[src/rtl/int_vector_ctrl.sv]
// int_vector_ctrl: prioritised interrupt controller for the CPU NMI/INT/
// IntAddrLSBs/INTACK interface. It synchronises the raw requests and latches
// them as pending flags. NMI wins, then the lowest-numbered enabled channel.
// The selected vector is frozen while the CPU acknowledges, and a one-hot
// acknowledge pulse goes back to the serviced peripheral.
module int_vector_ctrl #(
    parameter int                NUM_CH    = 16,
    parameter logic [NUM_CH-1:0] EDGE_MASK = {NUM_CH{1'b1}},
    parameter logic [5:0]        NMI_LSB   = 6'd62
) (
    input  logic              MCLK,
    input  logic              reset,
    input  logic [NUM_CH-1:0] irq,
    input  logic [NUM_CH-1:0] ie,
    input  logic              nmi_in,
    input  logic [NUM_CH-1:0] clr,
    input  logic              INTACK,
    output logic              NMI,
    output logic              INT,
    output logic [5:0]        IntAddrLSBs,
    output logic              ack_valid,
    output logic [NUM_CH-1:0] ack_ch,
    output logic [NUM_CH-1:0] pending
);

    localparam int NMI_LSB_I = int'(NMI_LSB);

    typedef enum logic [1:0] {
        ST_IDLE = 2'd0,
        ST_REQ  = 2'd1,
        ST_ACK  = 2'd2,
        ST_HOLD = 2'd3
    } state_t;

    // Synchroniser chains. The third stage exists only for edge detection.
    logic [NUM_CH-1:0] r_irq_s1, r_irq_s2, r_irq_s3;
    logic              r_nmi_s1, r_nmi_s2, r_nmi_s3;

    // Pending flags.
    logic [NUM_CH-1:0] r_pending;
    logic              r_nmi_pend;

    // State and registered CPU-facing outputs.
    state_t            r_state, w_state_nxt;
    logic              r_nmi_out, w_nmi_out_nxt;
    logic              r_int_out, w_int_out_nxt;
    logic [5:0]        r_vec, w_vec_nxt;

    // Vector currently presented. A one-hot channel of 0 means NMI or none.
    logic [NUM_CH-1:0] r_lock_oh, w_lock_oh_nxt;
    logic              r_lock_nmi, w_lock_nmi_nxt;

    // Combinational helpers.
    logic [NUM_CH-1:0] w_irq_rise;
    logic              w_nmi_rise;
    logic [NUM_CH-1:0] w_ack_clr;
    logic              w_nmi_ack_clr;
    logic [NUM_CH-1:0] w_edge_nxt;
    logic [NUM_CH-1:0] w_pend_nxt;
    logic [NUM_CH-1:0] w_cand;
    logic [NUM_CH-1:0] w_arb_oh;
    logic [5:0]        w_arb_vec;
    logic              w_arb_found;
    logic              w_req_any;

    assign w_irq_rise    = r_irq_s2 & ~r_irq_s3;
    assign w_nmi_rise    = r_nmi_s2 & ~r_nmi_s3;
    assign w_ack_clr     = (r_state == ST_ACK && !r_lock_nmi) ? r_lock_oh : '0;
    assign w_nmi_ack_clr = (r_state == ST_ACK) && r_lock_nmi;

    // Set has priority over clr or acknowledge, so a new edge is never lost.
    // Level channels simply follow the synchronised input.
    assign w_edge_nxt = w_irq_rise | (r_pending & ~clr & ~w_ack_clr);
    assign w_pend_nxt = (EDGE_MASK & w_edge_nxt) | (~EDGE_MASK & r_irq_s2);

    assign w_cand    = r_pending & ie;
    assign w_req_any = r_nmi_pend | (|w_cand);

    // Two-flop synchronisers plus one edge-detect stage for irq and nmi_in.
    always_ff @(posedge MCLK) begin
        // NOTE: the reset is synchronous and active-high. It is sampled only
        // on MCLK edges, so it never appears in the sensitivity list.
        if (reset) begin
            r_irq_s1 <= '0;
            r_irq_s2 <= '0;
            r_irq_s3 <= '0;
            r_nmi_s1 <= 1'b0;
            r_nmi_s2 <= 1'b0;
            r_nmi_s3 <= 1'b0;
        end else begin
            // NOTE: non-blocking assignments let every stage sample the old
            // value of the stage before it. Blocking assignments would
            // collapse the chain into a single flop.
            r_irq_s1 <= irq;
            r_irq_s2 <= r_irq_s1;
            r_irq_s3 <= r_irq_s2;
            r_nmi_s1 <= nmi_in;
            r_nmi_s2 <= r_nmi_s1;
            r_nmi_s3 <= r_nmi_s2;
        end
    end

    // Pending flags: edge channels latch rising edges; the NMI flag is
    // cleared only by its own acknowledge.
    always_ff @(posedge MCLK) begin
        if (reset) begin
            r_pending  <= '0;
            r_nmi_pend <= 1'b0;
        end else begin
            r_pending  <= w_pend_nxt;
            r_nmi_pend <= w_nmi_rise | (r_nmi_pend & ~w_nmi_ack_clr);
        end
    end

    // Fixed-priority search: the lowest enabled pending channel wins.
    always_comb begin
        // NOTE: give every variable a default first so that no path leaves it
        // unassigned. An unassigned path would infer a latch.
        w_arb_oh    = '0;
        w_arb_vec   = '0;
        w_arb_found = 1'b0;
        for (int i = 0; i < NUM_CH; i++) begin
            if (w_cand[i] && !w_arb_found) begin
                w_arb_found = 1'b1;
                w_arb_oh[i] = 1'b1;
                w_arb_vec   = 6'(NMI_LSB_I - 1 - i);
            end
        end
    end

    // State, presented vector and lock registers.
    always_ff @(posedge MCLK) begin
        if (reset) begin
            r_state    <= ST_IDLE;
            r_nmi_out  <= 1'b0;
            r_int_out  <= 1'b0;
            r_vec      <= '0;
            r_lock_oh  <= '0;
            r_lock_nmi <= 1'b0;
        end else begin
            r_state    <= w_state_nxt;
            r_nmi_out  <= w_nmi_out_nxt;
            r_int_out  <= w_int_out_nxt;
            r_vec      <= w_vec_nxt;
            r_lock_oh  <= w_lock_oh_nxt;
            r_lock_nmi <= w_lock_nmi_nxt;
        end
    end

    // Next-state logic: arbitrate in IDLE/REQ, freeze on INTACK, hold until
    // INTACK drops.
    always_comb begin
        w_state_nxt    = r_state;
        w_nmi_out_nxt  = r_nmi_out;
        w_int_out_nxt  = r_int_out;
        w_vec_nxt      = r_vec;
        w_lock_oh_nxt  = r_lock_oh;
        w_lock_nmi_nxt = r_lock_nmi;

        unique case (r_state)
            ST_IDLE: begin
                w_nmi_out_nxt = 1'b0;
                w_int_out_nxt = 1'b0;
                // A stray INTACK in IDLE must not lead to an acknowledge, so
                // a request is raised only while INTACK is low.
                if (w_req_any && !INTACK) begin
                    w_state_nxt    = ST_REQ;
                    w_nmi_out_nxt  = r_nmi_pend;
                    w_int_out_nxt  = !r_nmi_pend;
                    w_vec_nxt      = r_nmi_pend ? NMI_LSB : w_arb_vec;
                    w_lock_oh_nxt  = r_nmi_pend ? '0 : w_arb_oh;
                    w_lock_nmi_nxt = r_nmi_pend;
                end
            end
            ST_REQ: begin
                if (INTACK) begin
                    // Freeze the vector the CPU is fetching.
                    w_state_nxt = ST_ACK;
                end else if (w_req_any) begin
                    w_nmi_out_nxt  = r_nmi_pend;
                    w_int_out_nxt  = !r_nmi_pend;
                    w_vec_nxt      = r_nmi_pend ? NMI_LSB : w_arb_vec;
                    w_lock_oh_nxt  = r_nmi_pend ? '0 : w_arb_oh;
                    w_lock_nmi_nxt = r_nmi_pend;
                end else begin
                    w_state_nxt    = ST_IDLE;
                    w_nmi_out_nxt  = 1'b0;
                    w_int_out_nxt  = 1'b0;
                    w_vec_nxt      = '0;
                    w_lock_oh_nxt  = '0;
                    w_lock_nmi_nxt = 1'b0;
                end
            end
            ST_ACK: begin
                w_state_nxt   = ST_HOLD;
                w_nmi_out_nxt = 1'b0;
                w_int_out_nxt = 1'b0;
            end
            ST_HOLD: begin
                w_nmi_out_nxt = 1'b0;
                w_int_out_nxt = 1'b0;
                if (!INTACK) begin
                    w_state_nxt    = ST_IDLE;
                    w_vec_nxt      = '0;
                    w_lock_oh_nxt  = '0;
                    w_lock_nmi_nxt = 1'b0;
                end
            end
            default: begin
                w_state_nxt = ST_IDLE;
            end
        endcase
    end

    assign NMI         = r_nmi_out;
    assign INT         = r_int_out;
    assign IntAddrLSBs = r_vec;
    assign ack_valid   = (r_state == ST_ACK);
    assign ack_ch      = ack_valid ? r_lock_oh : '0;
    assign pending     = r_pending;

endmodule
[config.mk]
export PLATFORM = ihp-sg13g2
export DESIGN_NAME = int_vector_ctrl
export DESIGN_NICKNAME = d
export VERILOG_FILES = /design/src/rtl/int_vector_ctrl.sv
export SDC_FILE = /design/constraint.sdc
export NUM_CORES = 1
export LEC_CHECK = 0
export ABC_AREA = 1
export BUFFER_PORTS_ARGS = -buffer_cell sg13g2_buf_2
export CAP_MARGIN = 10
export CORE_MARGIN = 20
export CORE_UTILIZATION = 45
export CTS_CLUSTER_SIZE = 5
export DETAILED_ROUTE_END_ITERATION = 10
export PLACE_DENSITY_LB_ADDON = 0.25
export SLEW_MARGIN = 15
export SYNTH_ARGS = -nofsm -noshare
export SYNTH_HDL_FRONTEND = slang
export SYNTH_SLANG_ARGS = --single-unit
[constraint.sdc]
create_clock -name MCLK -period 3.5 [get_ports MCLK]
set_clock_uncertainty 0.1 [all_clocks]
set_input_delay 0.875 -clock MCLK [delete_from_list [all_inputs] [get_ports MCLK]]
set_output_delay 0.875 -clock MCLK [all_outputs]
set_load 0.02 [all_outputs]
==> metrics.yaml, run 1 <==
slew_headroom_pct: 85.8
dp_hpwl_um: 11800
tap_cells: 0
start_util_pct: 46.5
io-pin-count: 93
fmax_mhz: 418
synth_seq_area_share_pct: 59.3
vias_per_cell: 4.93
layout_common_cells: "dfrbpq_1, tiehi, buf_2, nand2_1, nor2b_1"
core_um2: 16900
diodes: 0
finalHoldViolCount: 0
grt_max_degree: 17
fp.dieW_um: 172
ys_warn_count: 1
fin_tns_setup_ns: 0
crit_type: "in2reg"
crit_path_end_kind: "flop"
routedWlPerCell_um: 21.2
min_path_type: "reg2reg"
grt_pass1_wl_um: 22400
rr_startpoint: "pending[1]$_SDFF_PP0_"
die_h_um: 172
nNetsFinal: 736
cts_sinks: 95
portBuffers: 92
antenna_left: 0
cts_resized: 0
final_util_pct: 57.9
dr.first_iter.drc_count: 177
cp_data_required_time_ns: 3.61
cts-buffers-inserted: 17
cts_tree: "done"
drc: 0
reg2reg_depth: 13
path_clk_slew_ns: 0.03
dieArea_um2: 29600
tightest_slew_ns: 0.355
dr.pass1.iters: 4
drv_fanout: 1
layoutNonFillerInstCount: 683
grt_usage_pct: 6.83
placedCellCount: 665
fin_crit_ns: 2.39
worstHoldStart: "r_irq_s1[5]$_SDFF_PP0_"
outcome: "finished with violations"
clockBufferDepth: 2
hold_path_depth: 1
yosysUniqueCellTypes: 24
critPathArrivalTime_ns: 2.50
violations: "fanout limit"
cts_root_buf: "buf_4"
rrSetupSlack_ns: 1.50
postCtsSetupBuffers: 0
antenna_found_initial: 0
grt_overflow: 0
holdWs_ns: 0.157
p_per_area_nw_per_um2: 248
crit_fanout: 8
synth_top_cell_area_share_pct: 59.3
rsz0062_at_grt: "false"
max_cap_violations: 0
syn_area_per_cell_um2: 16.7
syn2layout_area_growth_pct: 24.5
vias: 3369
finalCritPeriodShare_pct: 68.3
cts_hold_buffers: 0
globalplace.congestion: 0.499
rows: 34
synth_area_leaders: "dfrbpq_1, nor2b_1, nand2_1"
setup_violations: 0
final_max_slew_viol_count: 0
grt_pass1_vias: 3488
final_layout_size_suffix_gt1_share_pct: 18.7
yosys_register_bits: 95
clk_latency_ns: 0.33
yosys.area.top_type: "dfrbpq_1"
ir_worst_vdd_mv: 4.80
synth_area_um2: 7850
p_leak_nw: 487
finalWirelength_um: 14500
rr_endpoint: "r_lock_oh[11]$_SDFFE_PP0P_"
cts_htree_levels: 4
worstSetupStartpointType: "input port"
syn_inst: 471
min_to: "r_irq_s2[5]$_SDFF_PP0_"
final cells by class:
class / count / area [um^2]
inverter: 33 / 181
clock inverter: 1 / 5.44
clock buffer: 17 / 392
sequential: 95 / 4650
timing repair buffer: 119 / 1030
tie: 95 / 689
fill: 951 / 7120
multi-input combinational: 323 / 2830
per-stage QoR:
stage	area [um^2]	setup slack, ns	power (mW)
2_1_floorplan	8540	1.25	1.77
3_3_place_gp	9380	0.911	1.83
3_5_place_dp	9380	0.803	1.84
4_1_cts	9780	1.15	2.45
5_1_grt	9780	0.978	2.52
6_report	9780	1.11	2.43
logic make-up after synthesis:
kind of cell	count (synthesis)	share of synthesized area, %
other cells	1	0.0924
flops	95	59.3
compound gates	30	3.58
buf+inv	52	4.67
simple gates	293	32.4
critical path: stages:
cell and delay, ns:
buf_2 0.06, nand2_1 0.08, inv_1 0.06, nor3_2 0.17, nand4_1 0.28, nor4_2 0.19
nand4_1 0.16, nand2_2 0.08, nand2_2 0.09, buf_1 0.13, buf_1 0.15, nand3_1 0.07
nand2_1 0.06, nor2_1 0.05
metal layers:
| layer | up-vias | global-route usage [%] | wire, um |
|---|---|---|---|
| Metal1 | 1895 | - | - |
| Metal2 | 1418 | 18.8 | 8540 |
| Metal3 | 53 | 9.59 | 5560 |
| Metal4 | 3 | 0 | 327 |
| Metal5 | - | 0 | 23 |
flip-flops by register name (all words and copies together), names as in the netlist, 2 cells and up:
signal,flops
r_irq_s2,16
r_lock_oh,16
r_irq_s1,16
IntAddrLSBs,6
pending,16
r_state,2
r_irq_s3,16
cell usage after synthesis:
master and n:
tiehi 1, inv_2 1, inv_1 32, a21o_1 1
nand2_2 5, nor2_1 41, nand3b_1 15, nand2_1 85
nand2b_1 20, buf_4 2, and3_1 1, dfrbpq_1 95
nor3_1 2, a221oi_1 1, nor2_2 11, nor4_2 1
a21oi_1 23, o21ai_1 5, nand3_1 36, nand4_1 5
nor2b_1 70, buf_1 15, buf_8 2, nor3_2 1
worst max path at each step:
stage	start	end	slack [ns]	depth (start not counted)
detailed placement	ie[0]	r_lock_oh[9]$_SDFFE_PP0P_	0.80	14
global route	ie[1]	r_lock_oh[7]$_SDFFE_PP0P_	0.98	14
floorplan	ie[2]	IntAddrLSBs[1]$_SDFFE_PP0P_	1.25	13
finish	ie[2]	r_lock_oh[11]$_SDFFE_PP0P_	1.11	14
global placement	ie[1]	r_lock_oh[8]$_SDFFE_PP0P_	0.91	14
CTS	ie[1]	r_lock_oh[12]$_SDFFE_PP0P_	1.15	14
report_power, final:
group,total (mW),internal [mW],switching [mW]
Clock,0.604,0.345,0.258
Combinational,0.246,0.106,0.140
Sequential,1.58,1.56,0.0239
Power figures use the tool's default switching activity.
==> run 2, diff against run 1 <==
--- a/config.mk
+++ b/config.mk
@@ -5,7 +5,7 @@
 export SDC_FILE = /design/constraint.sdc
 export NUM_CORES = 1
 export LEC_CHECK = 0
-export ABC_AREA = 1
+export ABC_AREA = 0
 export BUFFER_PORTS_ARGS = -buffer_cell sg13g2_buf_2
 export CAP_MARGIN = 10
 export CORE_MARGIN = 20
==> constraint.sdc (replaced) <==
create_clock -name MCLK -period 2.2 [get_ports MCLK]
set_clock_uncertainty 0.1 [all_clocks]
set_input_delay 0.55 -clock MCLK [delete_from_list [all_inputs] [get_ports MCLK]]
set_output_delay 0.55 -clock MCLK [all_outputs]
set_load 0.02 [all_outputs]
==> run 2 against run 1 <==
The flow still finishes with violations (fanout limit); non-clock buffer count is 6 higher; final cell count is 7.2% lower; die area is 1.0% lower; via count is 3.2% lower; first-iteration DRC count is 9.6% lower; routed wire length is 4.3% lower; sequential power is 54% higher; sequential cell count stayed put; worst setup slack worse by 0.91 ns; synthesized cell count is 11% lower; synthesized area is 1.3% lower; total power is 51% higher; critical endpoint is now ack_ch[6].
==> metrics.yaml, run 2 <==
outcome: "finished with violations"
critPathArrivalTime_ns: 1.35
multi_input_area_um2: 2820
p_int_mw: 3.06
cts_hold_buffers: 0
cp_data_required_time_ns: 1.55
finalHoldViolCount: 0
p_leak_nw: 496
setup_ws_ns: 0.199
routedWlPerCell_um: 21.8
cts_sinks: 95
grt_overflow: 0
crit_type: "reg2out"
grt_pass1_wl_um: 21300
swShare_pct: 16.2
tap_cells: 0
layoutNonFillerInstCount: 634
portBuffers: 92
wl_metal4_um: 358
postCtsSetupBuffers: 0
drv_fanout: 1
fin_tns_setup_ns: 0
top_layer: "Metal5"
syn2layout_area_growth_pct: 24.7
vias: 3260
drc: 0
cp-startpoint: "r_state[1]$_SDFFE_PP0P_"
metal2_length_um: 7860
rr_endpoint: "r_lock_oh[3]$_SDFFE_PP0P_"
final_max_slew_viol_count: 0
slew_headroom_pct: 86.6
dr.first_iter.drc_count: 160
fmax_mhz: 500
ys_warn_count: 1
diodes: 0
antenna_left: 0
crit_fanout: 6
placedCellCount: 616
core_um2: 16800
cts_htree_levels: 4
ir_worst_vdd_mv: 5.60
clockBufferDepth: 2
vias_per_cell: 5.14
cts_root_buf: "buf_4"
globalplace.congestion: 0.491
yosysUniqueCellTypes: 29
clk_latency_ns: 0.33
grt_usage_pct: 6.51
cp-endpoint: "ack_ch[6]"
fp.dieW_um: 171
yosys_register_bits: 95
violations: "fanout limit"
p_total_mw: 3.66
pwr-share-comb_pct: 7.2
tightest_slew_ns: 0.335
synth_area_um2: 7750
max_cap_violations: 0
grt_max_degree: 17
dp_hpwl_um: 11200
min_path_type: "reg2reg"
ff_latch_area_um2: 4650
finalWirelength_um: 13800
p_sw_uw: 595
grt_pass1_vias: 3361
seqPwrFrac_pct: 66.4
cts-buffers-inserted: 17
synth_top_cell_area_share_pct: 60.1
crit_path_end_kind: "output pin"
wl_metal3_um: 5590
setup_violations: 0
synth_seq_area_share_pct: 60.1
synth.most_common_cell: "dfrbpq_1"
cts_resized: 0
synth_area_leaders: "dfrbpq_1, nor2b_1, nand2_1"
finalCritPeriodShare_pct: 91.0
rrSetupSlack_ns: 0.50
final_layout_size_suffix_gt1_share_pct: 24.4
cts_tree: "done"
syn_inst: 417
yosys.area.top_type: "dfrbpq_1"
antenna_found_initial: 0
dieArea_um2: 29300
dr.pass1.iters: 4
dp_slack_ns: 0.125
rows: 34
reg2reg_depth: 7
rsz0062_at_grt: "false"
syn_area_per_cell_um2: 18.6
path_clk_slew_ns: 0.04
nNetsFinal: 687
synth_common_cells: "dfrbpq_1, nor2b_1, nand2_1"
start_util_pct: 46.0
fill_cells: 926
rr_startpoint: "pending[10]$_SDFF_PP0_"
p_per_area_nw_per_um2: 379
io-pin-count: 93
p_clk_share_pct: 26.3
fin_crit_ns: 2.00
layout_common_cells: "dfrbpq_1, tiehi, buf_2, nor2b_1, nand2_1"
synth_flop_cell: "dfrbpq_1"
worstSetupStartpointType: "flop"
die_h_um: 171
-- run 2: cell types whose count changed in the layout (fill, tap and decap cells not counted), moves of 11 or more --
cell and delta:
a22oi_1 +13, nand2_1 -38, inv_1 -27, nor2_2 -11, nor2b_1 -16, nand3b_1 -15, and2_1 +21, nor2_1 -15
a21oi_1 -13, nand4_1 +11, nand2_2 +14, a21oi_2 +19
-- run 2: worst min-delay path by stage --
| stage | from | slack, ns | cells after the start | endpoint |
|---|---|---|---|---|
| 3_3_place_gp | r_irq_s1[13]$_SDFF_PP0_ | 0.15 | 1 | r_irq_s2[13]$_SDFF_PP0_ |
| 6_report | r_irq_s1[6]$_SDFF_PP0_ | 0.15 | 1 | r_irq_s2[6]$_SDFF_PP0_ |
| 3_5_place_dp | r_irq_s1[5]$_SDFF_PP0_ | 0.15 | 1 | r_irq_s2[5]$_SDFF_PP0_ |
| 5_1_grt | r_irq_s1[15]$_SDFF_PP0_ | 0.16 | 1 | r_irq_s2[15]$_SDFF_PP0_ |
| 2_1_floorplan | r_irq_s1[0]$_SDFF_PP0_ | 0.15 | 1 | r_irq_s2[0]$_SDFF_PP0_ |
| 4_1_cts | r_irq_s1[1]$_SDFF_PP0_ | 0.16 | 1 | r_irq_s2[1]$_SDFF_PP0_ |
-- run 2: cell type report --
class                           count  area share, %
Sequential cell                    95           48.2
Timing Repair Buffer              125           11.1
Clock inverter                      1         0.0563
Inverter                            5          0.282
Clock buffer                       17           4.06
Multi-Input combinational cell    296           29.2
Tie cell                           95           7.14
-- run 2: power by group through the flow --
stage | registers [mW] | clock network [mW] | logic [mW]
global route | 2.43 | 1.05 | 0.294
global placement | 2.46 | 0 | 0.259
floorplan | 2.46 | 0 | 0.179
finish | 2.43 | 0.964 | 0.264
CTS | 2.43 | 0.997 | 0.263
detailed placement | 2.46 | 0 | 0.262
-- run 2: logic make-up after synthesis --
kind of cell	Yosys count	synth area share (%)
buffers and inverters	25	3.51
and+or+nand+nor	241	28.0
other	1	0.0937
DFF	95	60.1
AOI/OAI and AO/OA	55	8.35
-- run 2: worst max-delay path, stage by stage (launching register included) --
cell	delay, ns
dfrbpq_1	0.23
nor2b_1	0.23
buf_1	0.17
buf_1	0.16
and2_1	0.12
buf_2	0.10
-- run 2: through the flow --
step	util (%)	area, um^2	hold WS (ns)
floorplan	-	8430	0.146
global placement	55.0	9260	0.147
detailed placement	55.0	9260	0.149
CTS	57.4	9660	0.158
global route	57.4	9660	0.161
finish	57.4	9660	0.154
-- run 2: metal layers --
| metal | GRT usage [%] | vias up |
|---|---|---|
| Metal1 | - | 1813 |
| Metal2 | 17.2 | 1348 |
| Metal3 | 9.70 | 93 |
| Metal4 | 0 | 6 |
| Metal5 | 0 | - |
==> run 3, diff against run 2 <==
--- a/config.mk
+++ b/config.mk
@@ -12,6 +12,7 @@
 export CORE_UTILIZATION = 45
 export CTS_CLUSTER_SIZE = 5
 export DETAILED_ROUTE_END_ITERATION = 10
+export GPL_TIMING_DRIVEN = 0
 export PLACE_DENSITY_LB_ADDON = 0.25
 export SLEW_MARGIN = 15
 export SYNTH_ARGS = -nofsm -noshare
==> run 3 against run 2 <==
Combinational power up 18%; total power up 1.3%; non-clock buffer count up 7; core utilization up 1.1 points; the run still ends with fanout limit unresolved; clock-buffer cell count unchanged; critical path type unchanged; worst hold slack better by 0.0027 ns; sequential power about the same; routed wire length up 13%; fmax down 2.9%; critical path depth up 4; largest power group unchanged; first-iteration DRC count up 11%.
==> metrics.yaml, run 3 (synthesized netlist as in run 2, its figures left out) <==
outcome: "finished with violations"
violations: "fanout limit"
tightest_slew_ns: 0.344
rows: 34
start_util_pct: 46.0
layout_common_cells: "buf_2, dfrbpq_1, tiehi, nor2b_1, nand2_1"
cp_data_required_time_ns: 1.55
critPathSlowestCell: "dfrbpq_1"
drc: 0
die_h_um: 171
dieArea_um2: 29300
fp.dieW_um: 171
clk_latency_ns: 0.34
critPathArrivalTime_ns: 1.41
clockBufferDepth: 2
layoutNonFillerInstCount: 641
grt_max_degree: 17
slew_headroom_pct: 86.3
fin_crit_ns: 2.06
antenna_found_initial: 0
cts_sinks: 95
finalWirelength_um: 15600
cp_common_cell: "buf_2"
crit_path_end_kind: "output pin"
globalplace.congestion: 0.489
cts-buffers-inserted: 17
final_max_slew_viol_count: 0
io-pin-count: 93
cts_htree_levels: 4
grt_pass1_wl_um: 23400
cp_cell_sequence: "buf_1 > buf_2 > nor2b_2 > buf_1 > buf_8 > buf_2 > buf_4 > and2_1 > buf_2"
fin_tns_setup_ns: 0
max_stage_delay_ns: 0.17
layout_commonest_cell: "buf_2"
grt_usage_pct: 7.36
final_area_um2: 9840
placedCellCount: 623
place_area_um2: 9410
crit_type: "reg2out"
final_util_pct: 58.4
final_layout_size_suffix_gt1_share_pct: 25.7
nNetsFinal: 694
min_path_type: "reg2reg"
max_cap_violations: 0
dr.pass1.iters: 4
routedWlPerCell_um: 24.3
tap_cells: 0
p_per_area_nw_per_um2: 377
syn2layout_area_growth_pct: 27.0
cts_hold_buffers: 0
dr.first_iter.drc_count: 178
fill_cells: 937
postCtsSetupBuffers: 0
portBuffers: 92
core_um2: 16800
finalHoldViolCount: 0
fmax_mhz: 485
cts_root_buf: "buf_4"
rsz0062_at_grt: "false"
dp_slack_ns: -0.219
cts_tree: "done"
crit_fanout: 8
diodes: 0
antenna_left: 0
vias_per_cell: 5.10
p_total_mw: 3.71
ir_worst_vdd_mv: 4.52
path_clk_slew_ns: 0.04
setup_ws_ns: 0.139
finalCritPeriodShare_pct: 93.7
setup_violations: 0
vias: 3266
holdWs_ns: 0.157
p_leak_nw: 482
drv_fanout: 1
worstSetupStartpointType: "flop"
grt_pass1_vias: 3344
dp_hpwl_um: 12500
grt_overflow: 0
run 3: cell types whose count changed in the layout (fill, tap and decap cells not counted), sizes merged:
cell  before  now
buf      142  149
run 3: area by class of cell:
class	instances	area (um^2)	area share (%)
inverters	5	27.2	0.276
flip-flops and latches	95	4650	47.3
tie cells	95	689	7.00
plain buffers	20	247	2.51
clock inverters	1	5.44	0.0553
clock buffers	17	392	3.98
repair buffers	112	1010	10.2
multi-input cells	296	2820	28.6
run 3: critical path: cells and delay by family, from the launching register on:
family	cells	cell delay, ns
flip-flops	1	0.17
buffers and inverters	7	0.73
AND/OR/NAND/NOR	2	0.17
run 3: worst paths after layout:
kind / from / slack [ns] / end / cells past startpoint
worst max-delay path: r_state[0]$_SDFFE_PP0P_ / 0.14 / ack_ch[13] / 9
worst min register to register: r_irq_s1[8]$_SDFF_PP0_ / 0.16 / r_irq_s2[8]$_SDFF_PP0_ / 1
worst max register to register: pending[4]$_SDFF_PP0_ / 0.26 / r_lock_oh[15]$_SDFFE_PP0P_ / 8
worst min-delay path: r_irq_s1[8]$_SDFF_PP0_ / 0.16 / r_irq_s2[8]$_SDFF_PP0_ / 1
run 3: layer usage:
metal / global-route usage (%) / routed length [um] / vias to the layer above
Metal1: - / - / 1827
Metal4: 0.0787 / 681 / 0
Metal3: 10.3 / 6020 / 65
Metal2: 20.3 / 8900 / 1374
Metal5: 0 / 0 / -
run 3: power by group:
| part | switching (mW) | internal [mW] |
|---|---|---|
| clock network | 0.415 | 0.550 |
| logic | 0.178 | 0.134 |
| registers | 0.0201 | 2.41 |
| total | 0.613 | 3.10 |
run 3: what timing repair did:
item                                    CTS  global route
gates resized for setup                   5             5
cloned                                    0             0
pin swaps                                 0             1
endpoints found under the setup margin    8            17
endpoints found under the hold margin     0             0
